This design was run with a modified .lib file in place of the original IHP SG13G2 PDK's. Gate delays, capacitances and power were changed (see the excerpt below), so these are not the results of the original IHP SG13G2. The PDK's .lef, .gds and wire RC files are unchanged.

## config.mk

```make
export PLATFORM = ihp-sg13g2
export DESIGN_NAME = gf180mcu_ht_io__dom_seq
export DESIGN_NICKNAME = d
export VERILOG_FILES = /design/src/rtl/gf180mcu_ht_io__dom_seq.sv
export SDC_FILE = /design/constraint.sdc
export NUM_CORES = 1
export LEC_CHECK = 0
export BUFFER_PORTS_ARGS = -buffer_cell sg13g2_buf_2
export CAP_MARGIN = 0
export CORE_MARGIN = 22
export CORE_UTILIZATION = 50
export CTS_CLUSTER_DIAMETER = 80
export DETAILED_ROUTE_END_ITERATION = 8
export GPL_ROUTABILITY_DRIVEN = 0
export LIB_FILES = /design/modified/sg13g2_stdcell_typ_1p20V_25C.lib
export PLACE_DENSITY = 0.75
export SYNTH_ARGS = -nofsm -noshare
export SYNTH_HDL_FRONTEND = slang
export SYNTH_SLANG_ARGS = --single-unit
export TNS_END_PERCENT = 100
```

## constraint.sdc

```tcl
create_clock -name CLK -period 5.96 [get_ports CLK]
set_input_delay 0.894 -clock CLK [delete_from_list [all_inputs] [get_ports CLK]]
set_output_delay 0.894 -clock CLK [all_outputs]
set_load 0.03 [all_outputs]
```

## src/rtl/gf180mcu_ht_io__dom_seq.sv

```systemverilog
// Pad-ring power-domain enable sequencer: debounces per-segment power-good, ramps
// segment pad drivers up one at a time, tears them down in reverse, isolates on loss.
module gf180mcu_ht_io__dom_seq #(
    parameter int NSEG   = 4,
    parameter int DEB    = 8,
    parameter int SETTLE = 16
) (
    input  logic            CLK,
    input  logic            RN,
    input  logic            EN,
    input  logic [NSEG-1:0] PG,
    input  logic            CLR_FAULT,
    output logic [NSEG-1:0] SEG_EN,
    output logic            ISO,
    output logic            READY,
    output logic            FAULT,
    output logic [2:0]      FAULT_SEG
);

    typedef enum logic [2:0] {
        S_OFF,
        S_WAIT_PG,
        S_RAMP,
        S_RUN,
        S_SHUTDOWN,
        S_FAULT
    } state_t;

    localparam logic [7:0]      DEB_FULL    = 8'(DEB);
    localparam logic [7:0]      SETTLE_LAST = 8'(SETTLE - 1);
    localparam logic [2:0]      LAST_IDX    = 3'(NSEG - 1);
    localparam logic [NSEG-1:0] SEG_ONE     = {{(NSEG-1){1'b0}}, 1'b1};

    logic [NSEG-1:0] sync_a;
    logic [NSEG-1:0] ps;
    logic [7:0]      deb_cnt [NSEG];
    logic [NSEG-1:0] pg_ok;

    state_t          state, state_n;
    logic [2:0]      idx, idx_n;
    logic [7:0]      settle_cnt, settle_n;
    logic [NSEG-1:0] seg_en_r, seg_en_n;
    logic            iso_r, iso_n;
    logic            ready_r, ready_n;
    logic            fault_r, fault_n;
    logic [2:0]      fault_seg_r, fault_seg_n;

    logic            pg_lost;
    logic            settle_done;
    logic [2:0]      lost_idx;

    always_ff @(posedge CLK or negedge RN) begin
        if (!RN) begin
            sync_a <= '0;
            ps     <= '0;
        end else begin
            sync_a <= PG;
            ps     <= sync_a;
        end
    end

    // Acceptance is slow (saturating count), loss is immediate (ps gates pg_ok).
    for (genvar i = 0; i < NSEG; i++) begin : g_deb
        always_ff @(posedge CLK or negedge RN) begin
            if (!RN) begin
                deb_cnt[i] <= '0;
            end else if (!ps[i]) begin
                deb_cnt[i] <= '0;
            end else if (deb_cnt[i] != DEB_FULL) begin
                deb_cnt[i] <= deb_cnt[i] + 8'd1;
            end
        end
        assign pg_ok[i] = ps[i] && (deb_cnt[i] == DEB_FULL);
    end

    always_comb begin
        lost_idx = 3'd0;
        for (int i = NSEG - 1; i >= 0; i--) begin
            if (!pg_ok[i]) begin
                lost_idx = 3'(i);
            end
        end
    end

    assign pg_lost     = ~&pg_ok;
    assign settle_done = (settle_cnt == SETTLE_LAST);

    always_ff @(posedge CLK or negedge RN) begin
        if (!RN) begin
            state       <= S_OFF;
            idx         <= '0;
            settle_cnt  <= '0;
            seg_en_r    <= '0;
            iso_r       <= 1'b1;
            ready_r     <= 1'b0;
            fault_r     <= 1'b0;
            fault_seg_r <= '0;
        end else begin
            state       <= state_n;
            idx         <= idx_n;
            settle_cnt  <= settle_n;
            seg_en_r    <= seg_en_n;
            iso_r       <= iso_n;
            ready_r     <= ready_n;
            fault_r     <= fault_n;
            fault_seg_r <= fault_seg_n;
        end
    end

    always_comb begin
        state_n     = state;
        idx_n       = idx;
        settle_n    = settle_cnt;
        seg_en_n    = seg_en_r;
        iso_n       = iso_r;
        ready_n     = ready_r;
        fault_n     = fault_r;
        fault_seg_n = fault_seg_r;

        case (state)
            S_OFF: begin
                seg_en_n = '0;
                iso_n    = 1'b1;
                ready_n  = 1'b0;
                idx_n    = '0;
                settle_n = '0;
                if (EN) begin
                    state_n = S_WAIT_PG;
                end
            end

            S_WAIT_PG: begin
                if (!EN) begin
                    state_n = S_OFF;
                end else if (&pg_ok) begin
                    state_n  = S_RAMP;
                    idx_n    = '0;
                    settle_n = '0;
                    seg_en_n = SEG_ONE;
                end
            end

            S_RAMP: begin
                if (pg_lost) begin
                    state_n     = S_FAULT;
                    seg_en_n    = '0;
                    iso_n       = 1'b1;
                    ready_n     = 1'b0;
                    fault_n     = 1'b1;
                    fault_seg_n = lost_idx;
                end else if (!EN) begin
                    // idx already names the highest enabled segment
                    state_n  = S_SHUTDOWN;
                    settle_n = '0;
                    iso_n    = 1'b1;
                    ready_n  = 1'b0;
                end else if (settle_done) begin
                    settle_n = '0;
                    if (idx == LAST_IDX) begin
                        state_n = S_RUN;
                        iso_n   = 1'b0;
                        ready_n = 1'b1;
                    end else begin
                        idx_n    = idx + 3'd1;
                        seg_en_n = seg_en_r | (SEG_ONE << idx_n);
                    end
                end else begin
                    settle_n = settle_cnt + 8'd1;
                end
            end

            S_RUN: begin
                if (pg_lost) begin
                    state_n     = S_FAULT;
                    seg_en_n    = '0;
                    iso_n       = 1'b1;
                    ready_n     = 1'b0;
                    fault_n     = 1'b1;
                    fault_seg_n = lost_idx;
                end else if (!EN) begin
                    state_n  = S_SHUTDOWN;
                    idx_n    = LAST_IDX;
                    settle_n = '0;
                    iso_n    = 1'b1;
                    ready_n  = 1'b0;
                end
            end

            S_SHUTDOWN: begin
                if (settle_done) begin
                    settle_n = '0;
                    seg_en_n = seg_en_r & ~(SEG_ONE << idx);
                    if (idx == 3'd0) begin
                        state_n = S_OFF;
                    end else begin
                        idx_n = idx - 3'd1;
                    end
                end else begin
                    settle_n = settle_cnt + 8'd1;
                end
            end

            S_FAULT: begin
                if (CLR_FAULT && !EN) begin
                    state_n     = S_OFF;
                    fault_n     = 1'b0;
                    fault_seg_n = '0;
                end
            end

            default: begin
                state_n = S_OFF;
            end
        endcase
    end

    assign SEG_EN    = seg_en_r;
    assign ISO       = iso_r;
    assign READY     = ready_r;
    assign FAULT     = fault_r;
    assign FAULT_SEG = fault_seg_r;

endmodule

```

## ihp-sg13g2_excerpts/config.mk

```make
# From ihp-sg13g2/config.mk (excerpt)
# A value set with ?= is a default, which the design's own settings replace.
export DONT_USE_CELLS += \
sg13g2_lgcp_1 \
sg13g2_sighold \
sg13g2_slgcp_1 \
sg13g2_dfrbp_2
export MIN_ROUTING_LAYER    ?= Metal2
export MAX_ROUTING_LAYER    ?= Metal5
```

## ihp-sg13g2_excerpts/tech.lef

```lef
# From ihp-sg13g2/lef/sg13g2_tech.lef (excerpt)
LAYER Metal1
  TYPE ROUTING ;
  DIRECTION HORIZONTAL ;
  PITCH 0.42 ;
  WIDTH 0.16 ;
END Metal1
LAYER Metal2
  TYPE ROUTING ;
  DIRECTION VERTICAL ;
  PITCH 0.48 ;
  WIDTH 0.20 ;
END Metal2
LAYER Metal3
  TYPE ROUTING ;
  DIRECTION HORIZONTAL ;
  PITCH 0.42 ;
  WIDTH 0.20 ;
END Metal3
LAYER Metal4
  TYPE ROUTING ;
  DIRECTION VERTICAL ;
  PITCH 0.48 ;
  WIDTH 0.20 ;
END Metal4
LAYER Metal5
  TYPE ROUTING ;
  DIRECTION HORIZONTAL ;
  PITCH 0.42 ;
  WIDTH 0.20 ;
END Metal5
# From ihp-sg13g2/lef/sg13g2_stdcell.lef (excerpt)
SITE CoreSite
  CLASS CORE ;
  SIZE 0.48 BY 3.78 ;
END CoreSite
```

## ihp-sg13g2_excerpts/setRC.tcl

```tcl
# From ihp-sg13g2/setRC.tcl (excerpt)
# kohm/um and pF/um, for estimates until the routed wires are extracted.
set_layer_rc -layer Metal2 -resistance 2.53519E-03 -capacitance 1.69121E-04
set_layer_rc -layer Metal3 -resistance 1.54329E-03 -capacitance 1.82832E-04
set_layer_rc -layer Metal4 -resistance 6.31424E-04 -capacitance 1.66454E-04
set_layer_rc -layer Metal5 -resistance 6.84051E-04 -capacitance 8.57431E-05
set_wire_rc -signal -resistance 2.07259E-03 -capacitance 1.73072E-04
set_wire_rc -clock -resistance 2.48603E-03 -capacitance 1.44812E-04
```

## ihp-sg13g2_excerpts/modified/cells.lib

```liberty
/* modified .lib (not the original values) */
/* Excerpt of the modified library that the flow read. It holds, for a selection of cell families,
   the type with the most instances after synthesis. It also covers part of the worst setup path
   after layout. Delay tables are given for some arcs of that path, cut to the rows and columns near
   its slews and loads. Where several tables fit an arc's edges, the slowest sets its delay; tables
   that set no delay on this path are left out. Further tables are examples, with their first few
   index points only. Other cells, attributes and tables are omitted. */
/* /design/modified/sg13g2_stdcell_typ_1p20V_25C.lib (modified) */
library (sg13g2_stdcell_typ_1p20V_25C) {
  delay_model : table_lookup;
  capacitive_load_unit (1,pf);
  leakage_power_unit : "1pW";
  time_unit : "1ns";
  voltage_unit : "1V";
  input_threshold_pct_fall : 50;
  input_threshold_pct_rise : 50;
  nom_voltage : 1.2;
  output_threshold_pct_fall : 50;
  output_threshold_pct_rise : 50;
  slew_lower_threshold_pct_fall : 20;
  slew_lower_threshold_pct_rise : 20;
  slew_upper_threshold_pct_fall : 80;
  slew_upper_threshold_pct_rise : 80;
  power_lut_template (POWER_7x7ds1) {
    variable_1 : input_transition_time;
    variable_2 : total_output_net_capacitance;
  }
  lu_table_template (TIMING_DELAY_7x7ds1) {
    variable_1 : input_net_transition;
    variable_2 : total_output_net_capacitance;
  }
  power_lut_template (passive_POWER_7x1ds1) {
    variable_1 : input_transition_time;
  }
  cell (sg13g2_a21o_1) {
    area : 12.7008;
    pin (X) {
      direction : "output";
      function : "((A1*A2)+B1)";
      timing () {
        related_pin : "B1";
        timing_sense : positive_unate;
        timing_type : combinational;
        when : "(A1 * !A2)";
        cell_fall (TIMING_DELAY_7x7ds1) {
          index_1 ("0.0186, 0.0966");
          index_2 ("0.001, 0.0234, 0.039");
          values ( \
            "0.127999, 0.219749, 0.270795", \
            "0.174021, 0.2663, 0.317797" \
          );
        }
      }
    }
    pin (A1) {
      direction : "input";
      capacitance : 0.00222842;
      rise_capacitance : 0.00222218;
      fall_capacitance : 0.00223466;
    }
    pin (A2) {
      direction : "input";
      capacitance : 0.00230202;
      rise_capacitance : 0.00233814;
      fall_capacitance : 0.00226589;
    }
    pin (B1) {
      direction : "input";
      capacitance : 0.00215794;
      rise_capacitance : 0.00221069;
      fall_capacitance : 0.00210519;
    }
  }
  cell (sg13g2_a21oi_1) {
    area : 9.072;
    cell_leakage_power : 77.8444;
    pin (Y) {
      direction : "output";
      function : "!((A1*A2)+B1)";
    }
    pin (A1) {
      direction : "input";
      capacitance : 0.00247141;
      rise_capacitance : 0.00244845;
      fall_capacitance : 0.00249437;
    }
    pin (A2) {
      direction : "input";
      capacitance : 0.00250058;
      rise_capacitance : 0.00253857;
      fall_capacitance : 0.00246259;
    }
    pin (B1) {
      direction : "input";
      capacitance : 0.0023602;
      rise_capacitance : 0.00241802;
      fall_capacitance : 0.00230239;
    }
  }
  cell (sg13g2_a221oi_1) {
    area : 14.5152;
    pin (Y) {
      direction : "output";
      function : "!((A1*A2)+(B1*B2)+C1)";
      timing () {
        related_pin : "A1";
        timing_sense : negative_unate;
        timing_type : combinational;
        when : "(A2 * B1 * !B2 * !C1)";
        cell_rise (TIMING_DELAY_7x7ds1) {
          index_1 ("0.0966, 0.174");
          index_2 ("0.0234, 0.039");
          values ( \
            "0.479676, 0.675512", \
            "0.512269, 0.708522" \
          );
        }
      }
    }
    pin (A1) {
      direction : "input";
      capacitance : 0.00243257;
      rise_capacitance : 0.00241182;
      fall_capacitance : 0.00245332;
    }
    pin (A2) {
      direction : "input";
      capacitance : 0.00246203;
      rise_capacitance : 0.00250162;
      fall_capacitance : 0.00242244;
    }
    pin (B1) {
      direction : "input";
      capacitance : 0.00239811;
      rise_capacitance : 0.00239129;
      fall_capacitance : 0.00240494;
    }
    pin (B2) {
      direction : "input";
      capacitance : 0.00247688;
      rise_capacitance : 0.0025299;
      fall_capacitance : 0.00242387;
    }
    pin (C1) {
      direction : "input";
      capacitance : 0.00234184;
      rise_capacitance : 0.00240536;
      fall_capacitance : 0.00227831;
    }
  }
  cell (sg13g2_and2_1) {
    area : 9.072;
    cell_leakage_power : 119.721;
    pin (X) {
      direction : "output";
      function : "(A*B)";
      timing () {
        related_pin : "A";
        timing_sense : positive_unate;
        timing_type : combinational;
        cell_rise (TIMING_DELAY_7x7ds1) {
          index_1 ("0.0186, 0.0966, 0.174");
          index_2 ("0.001, 0.0234, 0.039");
          values ( \
            "0.078894, 0.160748, 0.212754", \
            "0.1172, 0.200212, 0.252128", \
            "0.142337, 0.226332, 0.278517" \
          );
        }
      }
    }
    pin (A) {
      direction : "input";
      capacitance : 0.00231373;
      rise_capacitance : 0.00231538;
      fall_capacitance : 0.00231207;
    }
    pin (B) {
      direction : "input";
      capacitance : 0.00230787;
      rise_capacitance : 0.00235644;
      fall_capacitance : 0.00225929;
    }
  }
  cell (sg13g2_buf_1) {
    area : 7.2576;
    cell_leakage_power : 125.761;
    pin (X) {
      direction : "output";
      function : "A";
      timing () {
        related_pin : "A";
        timing_sense : positive_unate;
        timing_type : combinational;
        cell_rise (TIMING_DELAY_7x7ds1) {
          index_1 ("0.0186, 0.0966, 0.174");
          index_2 ("0.001, 0.0234, 0.039");
          values ( \
            "0.0765394, 0.177585, 0.244692", \
            "0.12778, 0.229811, 0.297027", \
            "0.159834, 0.263, 0.330088" \
          );
        }
      }
    }
    pin (A) {
      direction : "input";
      capacitance : 0.00183335;
      rise_capacitance : 0.00185711;
      fall_capacitance : 0.00180958;
    }
  }
  cell (sg13g2_dfrbpq_1) {
    area : 48.9888;
    cell_leakage_power : 449.254;
    pin (Q) {
      direction : "output";
      function : "IQ";
      timing () {
        related_pin : "CLK";
        timing_sense : non_unate;
        timing_type : rising_edge;
        cell_fall (TIMING_DELAY_7x7ds1) {
          index_1 ("0.0186, 0.0966");
          index_2 ("0.001, 0.0234, 0.039");
          values ( \
            "0.158914, 0.215392, 0.251043", \
            "0.197651, 0.254259, 0.290051" \
          );
        }
      }
    }
    pin (CLK) {
      direction : "input";
      capacitance : 0.00218805;
      rise_capacitance : 0.00234579;
      fall_capacitance : 0.00200402;
      internal_power () {
        rise_power (passive_POWER_7x1ds1) {
          index_1 ("0.0186, 0.0966");
          values ( \
            "0.00916884, 0.00884821" \
          );
        }
      }
    }
    pin (D) {
      direction : "input";
      capacitance : 0.0011215;
      rise_capacitance : 0.00111353;
      fall_capacitance : 0.00112948;
    }
    pin (RESET_B) {
      direction : "input";
      capacitance : 0.00401846;
      rise_capacitance : 0.00402631;
      fall_capacitance : 0.00401192;
    }
    ff (IQ,IQN) {
      clear : "RESET_B'";
      clocked_on : "CLK";
      next_state : "D";
    }
  }
  cell (sg13g2_inv_1) {
    area : 5.4432;
    cell_leakage_power : 50.4026;
    pin (Y) {
      direction : "output";
      function : "!(A)";
      timing () {
        related_pin : "A";
        timing_sense : negative_unate;
        timing_type : combinational;
        cell_rise (TIMING_DELAY_7x7ds1) {
          index_1 ("0.0186, 0.0966");
          index_2 ("0.001, 0.0234, 0.039");
          values ( \
            "0.0238551, 0.0984804, 0.148639", \
            "0.0462067, 0.14776, 0.199917" \
          );
        }
      }
    }
    pin (A) {
      direction : "input";
      capacitance : 0.00249468;
      rise_capacitance : 0.0025397;
      fall_capacitance : 0.00244967;
    }
  }
  cell (sg13g2_mux2_1) {
    area : 18.144;
    cell_leakage_power : 330.094;
    pin (X) {
      direction : "output";
      function : "(!S*A0)+(S*A1)";
      timing () {
        related_pin : "S";
        timing_sense : negative_unate;
        timing_type : combinational;
        when : "(A0 * !A1)";
        cell_fall (TIMING_DELAY_7x7ds1) {
          index_1 ("0.3294, 0.6408");
          index_2 ("0.001, 0.0234, 0.039");
          values ( \
            "0.255111, 0.33033, 0.37171", \
            "0.305995, 0.381241, 0.422729" \
          );
        }
      }
    }
    pin (A0) {
      direction : "input";
      capacitance : 0.0030308;
      rise_capacitance : 0.00307708;
      fall_capacitance : 0.00298451;
    }
    pin (A1) {
      direction : "input";
      capacitance : 0.00314422;
      rise_capacitance : 0.00319032;
      fall_capacitance : 0.00309813;
    }
    pin (S) {
      direction : "input";
      capacitance : 0.00550484;
      rise_capacitance : 0.00555528;
      fall_capacitance : 0.00545439;
    }
  }
  cell (sg13g2_nand2_1) {
    area : 7.2576;
    cell_leakage_power : 69.0588;
    pin (Y) {
      direction : "output";
      function : "!(A*B)";
    }
    pin (A) {
      direction : "input";
      capacitance : 0.00265506;
      rise_capacitance : 0.00269343;
      fall_capacitance : 0.00261668;
    }
    pin (B) {
      direction : "input";
      capacitance : 0.00273987;
      rise_capacitance : 0.00284835;
      fall_capacitance : 0.00263138;
    }
  }
  cell (sg13g2_nand4_1) {
    area : 10.8864;
    pin (Y) {
      direction : "output";
      function : "!(A*B*C*D)";
      timing () {
        related_pin : "C";
        timing_sense : negative_unate;
        timing_type : combinational;
        cell_fall (TIMING_DELAY_7x7ds1) {
          index_1 ("0.174, 0.3294");
          index_2 ("0.001, 0.0234, 0.039");
          values ( \
            "0.148543, 0.378936, 0.528513", \
            "0.180577, 0.435589, 0.589943" \
          );
        }
      }
    }
    pin (A) {
      direction : "input";
      capacitance : 0.00264135;
      rise_capacitance : 0.00267027;
      fall_capacitance : 0.00261241;
    }
    pin (B) {
      direction : "input";
      capacitance : 0.00276951;
      rise_capacitance : 0.00285842;
      fall_capacitance : 0.00268059;
    }
    pin (C) {
      direction : "input";
      capacitance : 0.00278674;
      rise_capacitance : 0.00288735;
      fall_capacitance : 0.00268614;
    }
    pin (D) {
      direction : "input";
      capacitance : 0.00275939;
      rise_capacitance : 0.00287157;
      fall_capacitance : 0.00264723;
    }
  }
  cell (sg13g2_nor2_1) {
    area : 7.2576;
    cell_leakage_power : 76.2896;
    pin (Y) {
      direction : "output";
      function : "!(A+B)";
      internal_power () {
        related_pin : "B";
        rise_power (POWER_7x7ds1) {
          index_1 ("0.0186, 0.0966");
          index_2 ("0.001, 0.0234");
          values ( \
            "0.00199674, 0.00237021", \
            "0.00192217, 0.00214379" \
          );
        }
      }
    }
    pin (A) {
      direction : "input";
      capacitance : 0.00258458;
      rise_capacitance : 0.00256035;
      fall_capacitance : 0.0026088;
    }
    pin (B) {
      direction : "input";
      capacitance : 0.0024812;
      rise_capacitance : 0.00254385;
      fall_capacitance : 0.00241854;
    }
  }
  cell (sg13g2_nor4_2) {
    area : 21.7728;
    pin (Y) {
      direction : "output";
      function : "!(A+B+C+D)";
      timing () {
        related_pin : "B";
        timing_sense : negative_unate;
        timing_type : combinational;
        cell_rise (TIMING_DELAY_7x7ds1) {
          index_1 ("0.0186, 0.0966");
          index_2 ("0.001, 0.0468, 0.078");
          values ( \
            "0.164923, 0.590874, 0.876871", \
            "0.204247, 0.632257, 0.918826" \
          );
        }
      }
    }
    pin (A) {
      direction : "input";
      capacitance : 0.00489505;
      rise_capacitance : 0.0048385;
      fall_capacitance : 0.00495159;
    }
    pin (B) {
      direction : "input";
      capacitance : 0.00485959;
      rise_capacitance : 0.00484484;
      fall_capacitance : 0.00487432;
    }
    pin (C) {
      direction : "input";
      capacitance : 0.00482125;
      rise_capacitance : 0.00484513;
      fall_capacitance : 0.00479737;
    }
    pin (D) {
      direction : "input";
      capacitance : 0.00470387;
      rise_capacitance : 0.00486088;
      fall_capacitance : 0.00454687;
    }
  }
  cell (sg13g2_o21ai_1) {
    area : 9.072;
    cell_leakage_power : 154.501;
    pin (Y) {
      direction : "output";
      function : "!((A1+A2)*B1)";
      timing () {
        related_pin : "A1";
        timing_sense : negative_unate;
        timing_type : combinational;
        cell_rise (TIMING_DELAY_7x7ds1) {
          index_1 ("0.0186, 0.0966");
          index_2 ("0.001, 0.0234, 0.039");
          values ( \
            "0.0795414, 0.266116, 0.393871", \
            "0.113464, 0.304678, 0.43277" \
          );
        }
      }
      internal_power () {
        related_pin : "B1";
        rise_power (POWER_7x7ds1) {
          index_1 ("0.0186, 0.0966, 0.174");
          index_2 ("0.001, 0.0234, 0.039");
          values ( \
            "0.00172614, 0.00224959, 0.00224182", \
            "0.00156982, 0.00200902, 0.00204874", \
            "0.00172095, 0.00186158, 0.00200056" \
          );
        }
      }
    }
    pin (A1) {
      direction : "input";
      capacitance : 0.00333783;
      rise_capacitance : 0.00342954;
      fall_capacitance : 0.00324613;
    }
    pin (A2) {
      direction : "input";
      capacitance : 0.00330719;
      rise_capacitance : 0.00349226;
      fall_capacitance : 0.00312212;
    }
    pin (B1) {
      direction : "input";
      capacitance : 0.00317753;
      rise_capacitance : 0.00326662;
      fall_capacitance : 0.00308844;
    }
  }
  cell (sg13g2_or2_1) {
    area : 9.072;
    cell_leakage_power : 74.6817;
    pin (X) {
      direction : "output";
      function : "(A+B)";
      timing () {
        related_pin : "B";
        timing_sense : positive_unate;
        timing_type : combinational;
        cell_fall (TIMING_DELAY_7x7ds1) {
          index_1 ("0.0966, 0.174");
          index_2 ("0.0234, 0.039");
          values ( \
            "0.236871, 0.283545", \
            "0.268067, 0.315041" \
          );
        }
      }
    }
    pin (A) {
      direction : "input";
      capacitance : 0.00209844;
      rise_capacitance : 0.00209041;
      fall_capacitance : 0.00210646;
    }
    pin (B) {
      direction : "input";
      capacitance : 0.00195255;
      rise_capacitance : 0.00199662;
      fall_capacitance : 0.00190848;
    }
  }
  cell (sg13g2_tielo) {
    area : 7.2576;
    cell_leakage_power : 67.6822;
    pin (L_LO) {
      direction : "output";
      function : "0";
    }
  }
  cell (sg13g2_xnor2_1) {
    area : 14.5152;
    cell_leakage_power : 233.72;
    pin (Y) {
      direction : "output";
      function : "!(A^B)";
      timing () {
        related_pin : "A";
        timing_sense : non_unate;
        timing_type : combinational;
        cell_rise (TIMING_DELAY_7x7ds1) {
          index_1 ("0.0186, 0.0966, 0.174");
          index_2 ("0.001, 0.0234");
          values ( \
            "0.0647314, 0.221834", \
            "0.097506, 0.260114", \
            "0.117866, 0.293177" \
          );
        }
      }
    }
    pin (A) {
      direction : "input";
      capacitance : 0.00562179;
      rise_capacitance : 0.00565498;
      fall_capacitance : 0.0055886;
    }
    pin (B) {
      direction : "input";
      capacitance : 0.00508831;
      rise_capacitance : 0.00510961;
      fall_capacitance : 0.00506701;
    }
  }
}
```

The following results are with the modified .lib, not the original.
* The excerpt's cells in the synthesized netlist
** Cells by type
- dfrbpq_1 :: number 63, area of all instances 3086.3 um^2
- nor2_1 :: number 45, area of all instances 326.6 um^2
- o21ai_1 :: number 29, area of all instances 263.1 um^2
- and2_1 :: number 25, area of all instances 226.8 um^2
- nand2_1 :: number 22, area of all instances 159.7 um^2
- inv_1 :: number 18, area of all instances 98.0 um^2
- xnor2_1 :: number 16, area of all instances 232.2 um^2
- a21oi_1 :: number 15, area of all instances 136.1 um^2
- buf_1 :: number 12, area of all instances 87.1 um^2
- nand4_1 :: number 10, area of all instances 108.9 um^2
- mux2_1 :: number 5, area of all instances 90.7 um^2
- or2_1 :: number 4, area of all instances 36.3 um^2
- nor4_2 :: number 2, area of all instances 43.5 um^2
- a221oi_1 :: number 2, area of all instances 29.0 um^2
- a21o_1 :: number 1, area of all instances 12.7 um^2
- tielo :: number 1, area of all instances 7.3 um^2
- other types (15) :: number 82, area of all instances 888.8 um^2
- all cells :: number 352, area of all instances 5833.0 um^2

* Worst setup path after layout, arc by arc
With extracted wires. A load is pins plus wire; the timer also models wire resistance, so a delay can differ from the table's value at that load.
** Launch
- Kind :: register to register
- Clock arrival at the launching flip-flop :: 0.4912 ns
** Arcs
- dfrbpq_1 :: timing arc CLK -> Q, transitions rise -> fall, input wire delay 0.0000 ns, input slew 0.0494 ns, fanout 4, load 0.0190 pF, arc delay 0.2194 ns
- nor4_2 :: timing arc B -> Y, transitions fall -> rise, input wire delay 0.0002 ns, input slew 0.0680 ns, fanout 2, load 0.0075 pF, arc delay 0.2502 ns
- nand4_1 :: timing arc C -> Y, transitions rise -> fall, input wire delay 0.0000 ns, input slew 0.1995 ns, fanout 3, load 0.0126 pF, arc delay 0.2747 ns
- or4_1 :: timing arc D -> X, transitions fall -> fall, input wire delay 0.0002 ns, input slew 0.2145 ns, fanout 4, load 0.0145 pF, arc delay 0.3268 ns
- or2_1 :: timing arc B -> X, transitions fall -> fall, input wire delay 0.0002 ns, input slew 0.1042 ns, fanout 6, load 0.0259 pF, arc delay 0.2474 ns
- a221oi_1 :: timing arc A1 -> Y, transitions fall -> rise, input wire delay 0.0003 ns, input slew 0.1199 ns, fanout 5, load 0.0318 pF, arc delay 0.5951 ns
- mux2_1 :: timing arc S -> X, transitions rise -> fall, input wire delay 0.0006 ns, input slew 0.6365 ns, fanout 1, load 0.0037 pF, arc delay 0.3144 ns
- a21o_1 :: timing arc B1 -> X, transitions fall -> fall, input wire delay 0.0000 ns, input slew 0.0493 ns, fanout 1, load 0.0022 pF, arc delay 0.1509 ns
** End of the path
- Arrival :: 2.8715 ns
- Data required time :: 6.3320 ns
- Slack :: 3.4605 ns

The following results are with the modified .lib, not the original.
==> flow_summary_export.csv <==
group,metric,value,unit
status,status,"finished, violations left",
status,failed_checks,"max-fanout violations",
power,power_switching,0.118,mW
timing,final.setup.tns,0,ns
min_path,holdPathEnd,"ps[0]$_DFF_PN0_",
worst_setup_path,critPathBufInv,0,
cts,cts_tree,"built",
timing,finClkSkew,0.00622,ns
worst_setup_path,crit_fanout,6,
power,seq_power_share,0.644,
yosys,avgSynthCellArea,16.6,um2
worst_setup_path,rr_startpoint,"deb_cnt[17]$_DFFE_PN0P_",
floorplanning,die_h,152,um
grt,gr-usage-all-layers,0.0547,
worst_setup_path,r2r_end,"idx[0]$_DFFE_PN0P_",
power,pwr_density_cell,118,nW/um2
routing,initialDrtViolationCount,89,
cts,clkLatencyLatePin,0.49,ns
yosys,yosysSeqAreaShare,0.529,
floorplanning,dieArea,23100,um2
cts,ctsHoldBuffers,0,
worst_setup_path,required,6.33,ns
worst_setup_path,criticalPathCategory,"flop to flop",
worst_setup_path,worst_r2r_path_depth,7,
min_path,min_from,"sync_a[0]$_DFF_PN0_",
yosys,ys_seq_elements,63,
min_path,hold_path.class,"flop to flop",
power,p_total,0.753,mW
routing,vias,2484,
worst_setup_path,cp_cell_sequence,"nor4_2 -> nand4_1 -> or4_1 -> or2_1 -> a221oi_1 -> mux2_1 -> a21o_1",
worst_setup_path,endpoint_kind,"flop",
cts,post_cts_resized,0,
job,drv_cap,0,
timing,hold_slack,0.198,ns
cells_and_area,drive_gt1_frac,0.0949,
floorplanning,num_io_pins,18,
cts,cts.sinks,63,
yosys,synthFlopType,"dfrbpq_1",
routing,via_per_inst,6.37,
floorplanning,initial_core_util,0.513,
grt,grt_pass1_wl,14700,um
cts,htree_num_levels,4,
cts,ctsRootBufferMaster,"buf_4",
routing,first_pass_iters,4,
routing,wirelength,8840,um
power,leakagePower,387,nW
place,dp_hpwl,6560,um
timing,clock.fmax,0.400,GHz
power,vdd_drop_max,1550,uV
cells_and_area,antenna_cells,0,
grt,grt_max_degree,17,
yosys,synth.most_common_cell,"dfrbpq_1",
power,p_sw_frac,0.157,
power,clock_power_share,0.324,
floorplanning,die_w,152,um
yosys,synth_top_area_share,0.529,
timing,timing.final.crit_share,0.419,
worst_setup_path,cpPeakStageDelay,0.60,ns
yosys,yosys_warnings,1,
cts,clockBufferDepth,2,
floorplanning,fp-row-count,28,
min_path,hold_depth,0,
place,port_buffers,16,
yosys,synthCells,352,
power,combPwrFrac,0.032,
routing,drc_errors,0,
timing,final_max_slew_viol_count,0,
grt,grt_antenna_before_repair,0,
worst_setup_path,cp_slowest_cell,"a221oi_1",
floorplanning,coreArea,11400,um2
power,p_int,0.634,mW
cells_and_area,final_nets,399,
timing,final-setup-viol-count,0,
cells_and_area,area_growth,9.67,%
timing,slew_headroom,0.746,
timing,drv_fanout,1,
yosys,synth_area,5830,um2
yosys,synth.distinct_cells,31,
cells_and_area,final_core_util,0.562,
routing,ant_nets,0,
timing,hold_viol_final,0,
yosys,ys_top_cells_by_count,"dfrbpq_1, nor2_1, o21ai_1",
yosys,yosys.area.top_type,"dfrbpq_1",
timing,worst_pin_slew,0.637,ns
grt,grt_pass1_vias,2486,
worst_setup_path,cp_top_family,"simple AND/OR/NAND/NOR gates",
worst_setup_path,critPathLaunchType,"flop",
routing,routedWlPerCell,22.7,um
timing,rsz0062_at_grt,"false",
grt,grt.overflow.total,0,
cts,cts_made_buffers,17,
worst_setup_path,rrSetupSlack,3.46,ns
worst_setup_path,cp.arrival,2.87,ns
timing,finalCriticalPeriod,2.50,ns
yosys,synthTopCellsByArea,"dfrbpq_1, nor2_1, o21ai_1, xnor2_1, and2_1",
yosys,synth_nets,360,
cts,path_clk_slew,0.05,ns
cts,post-cts-setup-buffers,0,
floorplanning,taps,0,
area by class of cell:
cell class / instances / area (um2)
Inverter: 18 / 98.0
Fill cell: 612 / 4980
Sequential cell: 63 / 3090
Tie cell: 1 / 7.26
Timing Repair Buffer: 35 / 283
Clock buffer: 18 / 401
Multi-Input combinational cell: 255 / 2520
metrics by stage:
| stage | instances | setup WS [ns] | area, um2 |
|---|---|---|---|
| floorplan | 352 | 3.79 | 5830 |
| global placement | 372 | 3.47 | 6000 |
| detailed placement | 372 | 3.39 | 6000 |
| CTS | 390 | 3.46 | 6400 |
| global route | 390 | 3.22 | 6400 |
| finish | 390 | 3.46 | 6400 |
cell families (layout without fill, tap and decap cells):
family / Yosys count / count (layout) / synth area share
flops: 63 / 63 / 0.529
mux: 5 / 5 / 0.0156
xor+xnor: 28 / 28 / 0.0697
simple gates: 167 / 167 / 0.257
buf+inv: 33 / 71 / 0.0373
compound gates: 55 / 55 / 0.0905
other cells: 1 / 1 / 0.00124
layout by cell type, fill, tap and decap left out, drive strengths merged:
cell type  count
dfrbpq        63
buf           53
nor2          45
o21ai         29
and2          25
nand2         22
inv           18
xnor2         16
a21oi         15
nand3         14
nand2b        12
xor2          12
nor3          11
nand4         10
nor2b          9
a22oi          8
mux2           5
or2            4
nand3b         4
or4            3
nor4           3
or3            2
a221oi         2
and3           2
and4           1
a21o           1
tielo          1
power by group through the flow:
stage	logic, mW	registers [mW]	clock network (mW)
after floorplan	0.0148	0.491	0
after global placement	0.0236	0.492	0
after detailed placement	0.0240	0.492	0
after CTS	0.0244	0.485	0.251
after global routing	0.0274	0.485	0.267
final	0.0243	0.485	0.243
flip-flops by register name (all words and copies together) (netlist names):
name        flops
idx             3
FAULT           1
READY           1
deb_cnt        32
ISO             1
state           3
sync_a          4
SEG_EN          4
ps              4
FAULT_SEG       2
settle_cnt      8
worst reg2reg max path, stage by stage, from the launching register on:
cell and delay, ns:
dfrbpq_1 0.22, nor4_2 0.25, nand4_1 0.27, or4_1 0.33, or2_1 0.25, a221oi_1 0.60, mux2_1 0.31, a21o_1 0.15
how the worst max path moves through the flow:
stage                                       start                  to  depth (start not counted)  slack, ns
final                     deb_cnt[17]$_DFFE_PN0P_  idx[0]$_DFFE_PN0P_                          7       3.46
after global routing              ps[3]$_DFF_PN0_  idx[0]$_DFFE_PN0P_                          7       3.22
after CTS                 deb_cnt[17]$_DFFE_PN0P_  idx[0]$_DFFE_PN0P_                          7       3.46
after detailed placement                       EN  idx[0]$_DFFE_PN0P_                          8       3.39
after global placement                         EN  idx[0]$_DFFE_PN0P_                          8       3.47
after floorplan                                EN  idx[0]$_DFFE_PN0P_                          8       3.79
layer usage:
metal | GRT usage | wire length, um | part of all wire | vias up
Metal2 | 0.141 | 4710 | 0.53 | 1110
Metal3 | 0.0830 | 3830 | 0.43 | 66
Metal4 | 0.00197 | 301 | 0.034 | 0
Metal5 | 0 | 0 | 0 | -
Metal1 | - | - | - | 1308
Power figures use the tool's default switching activity.
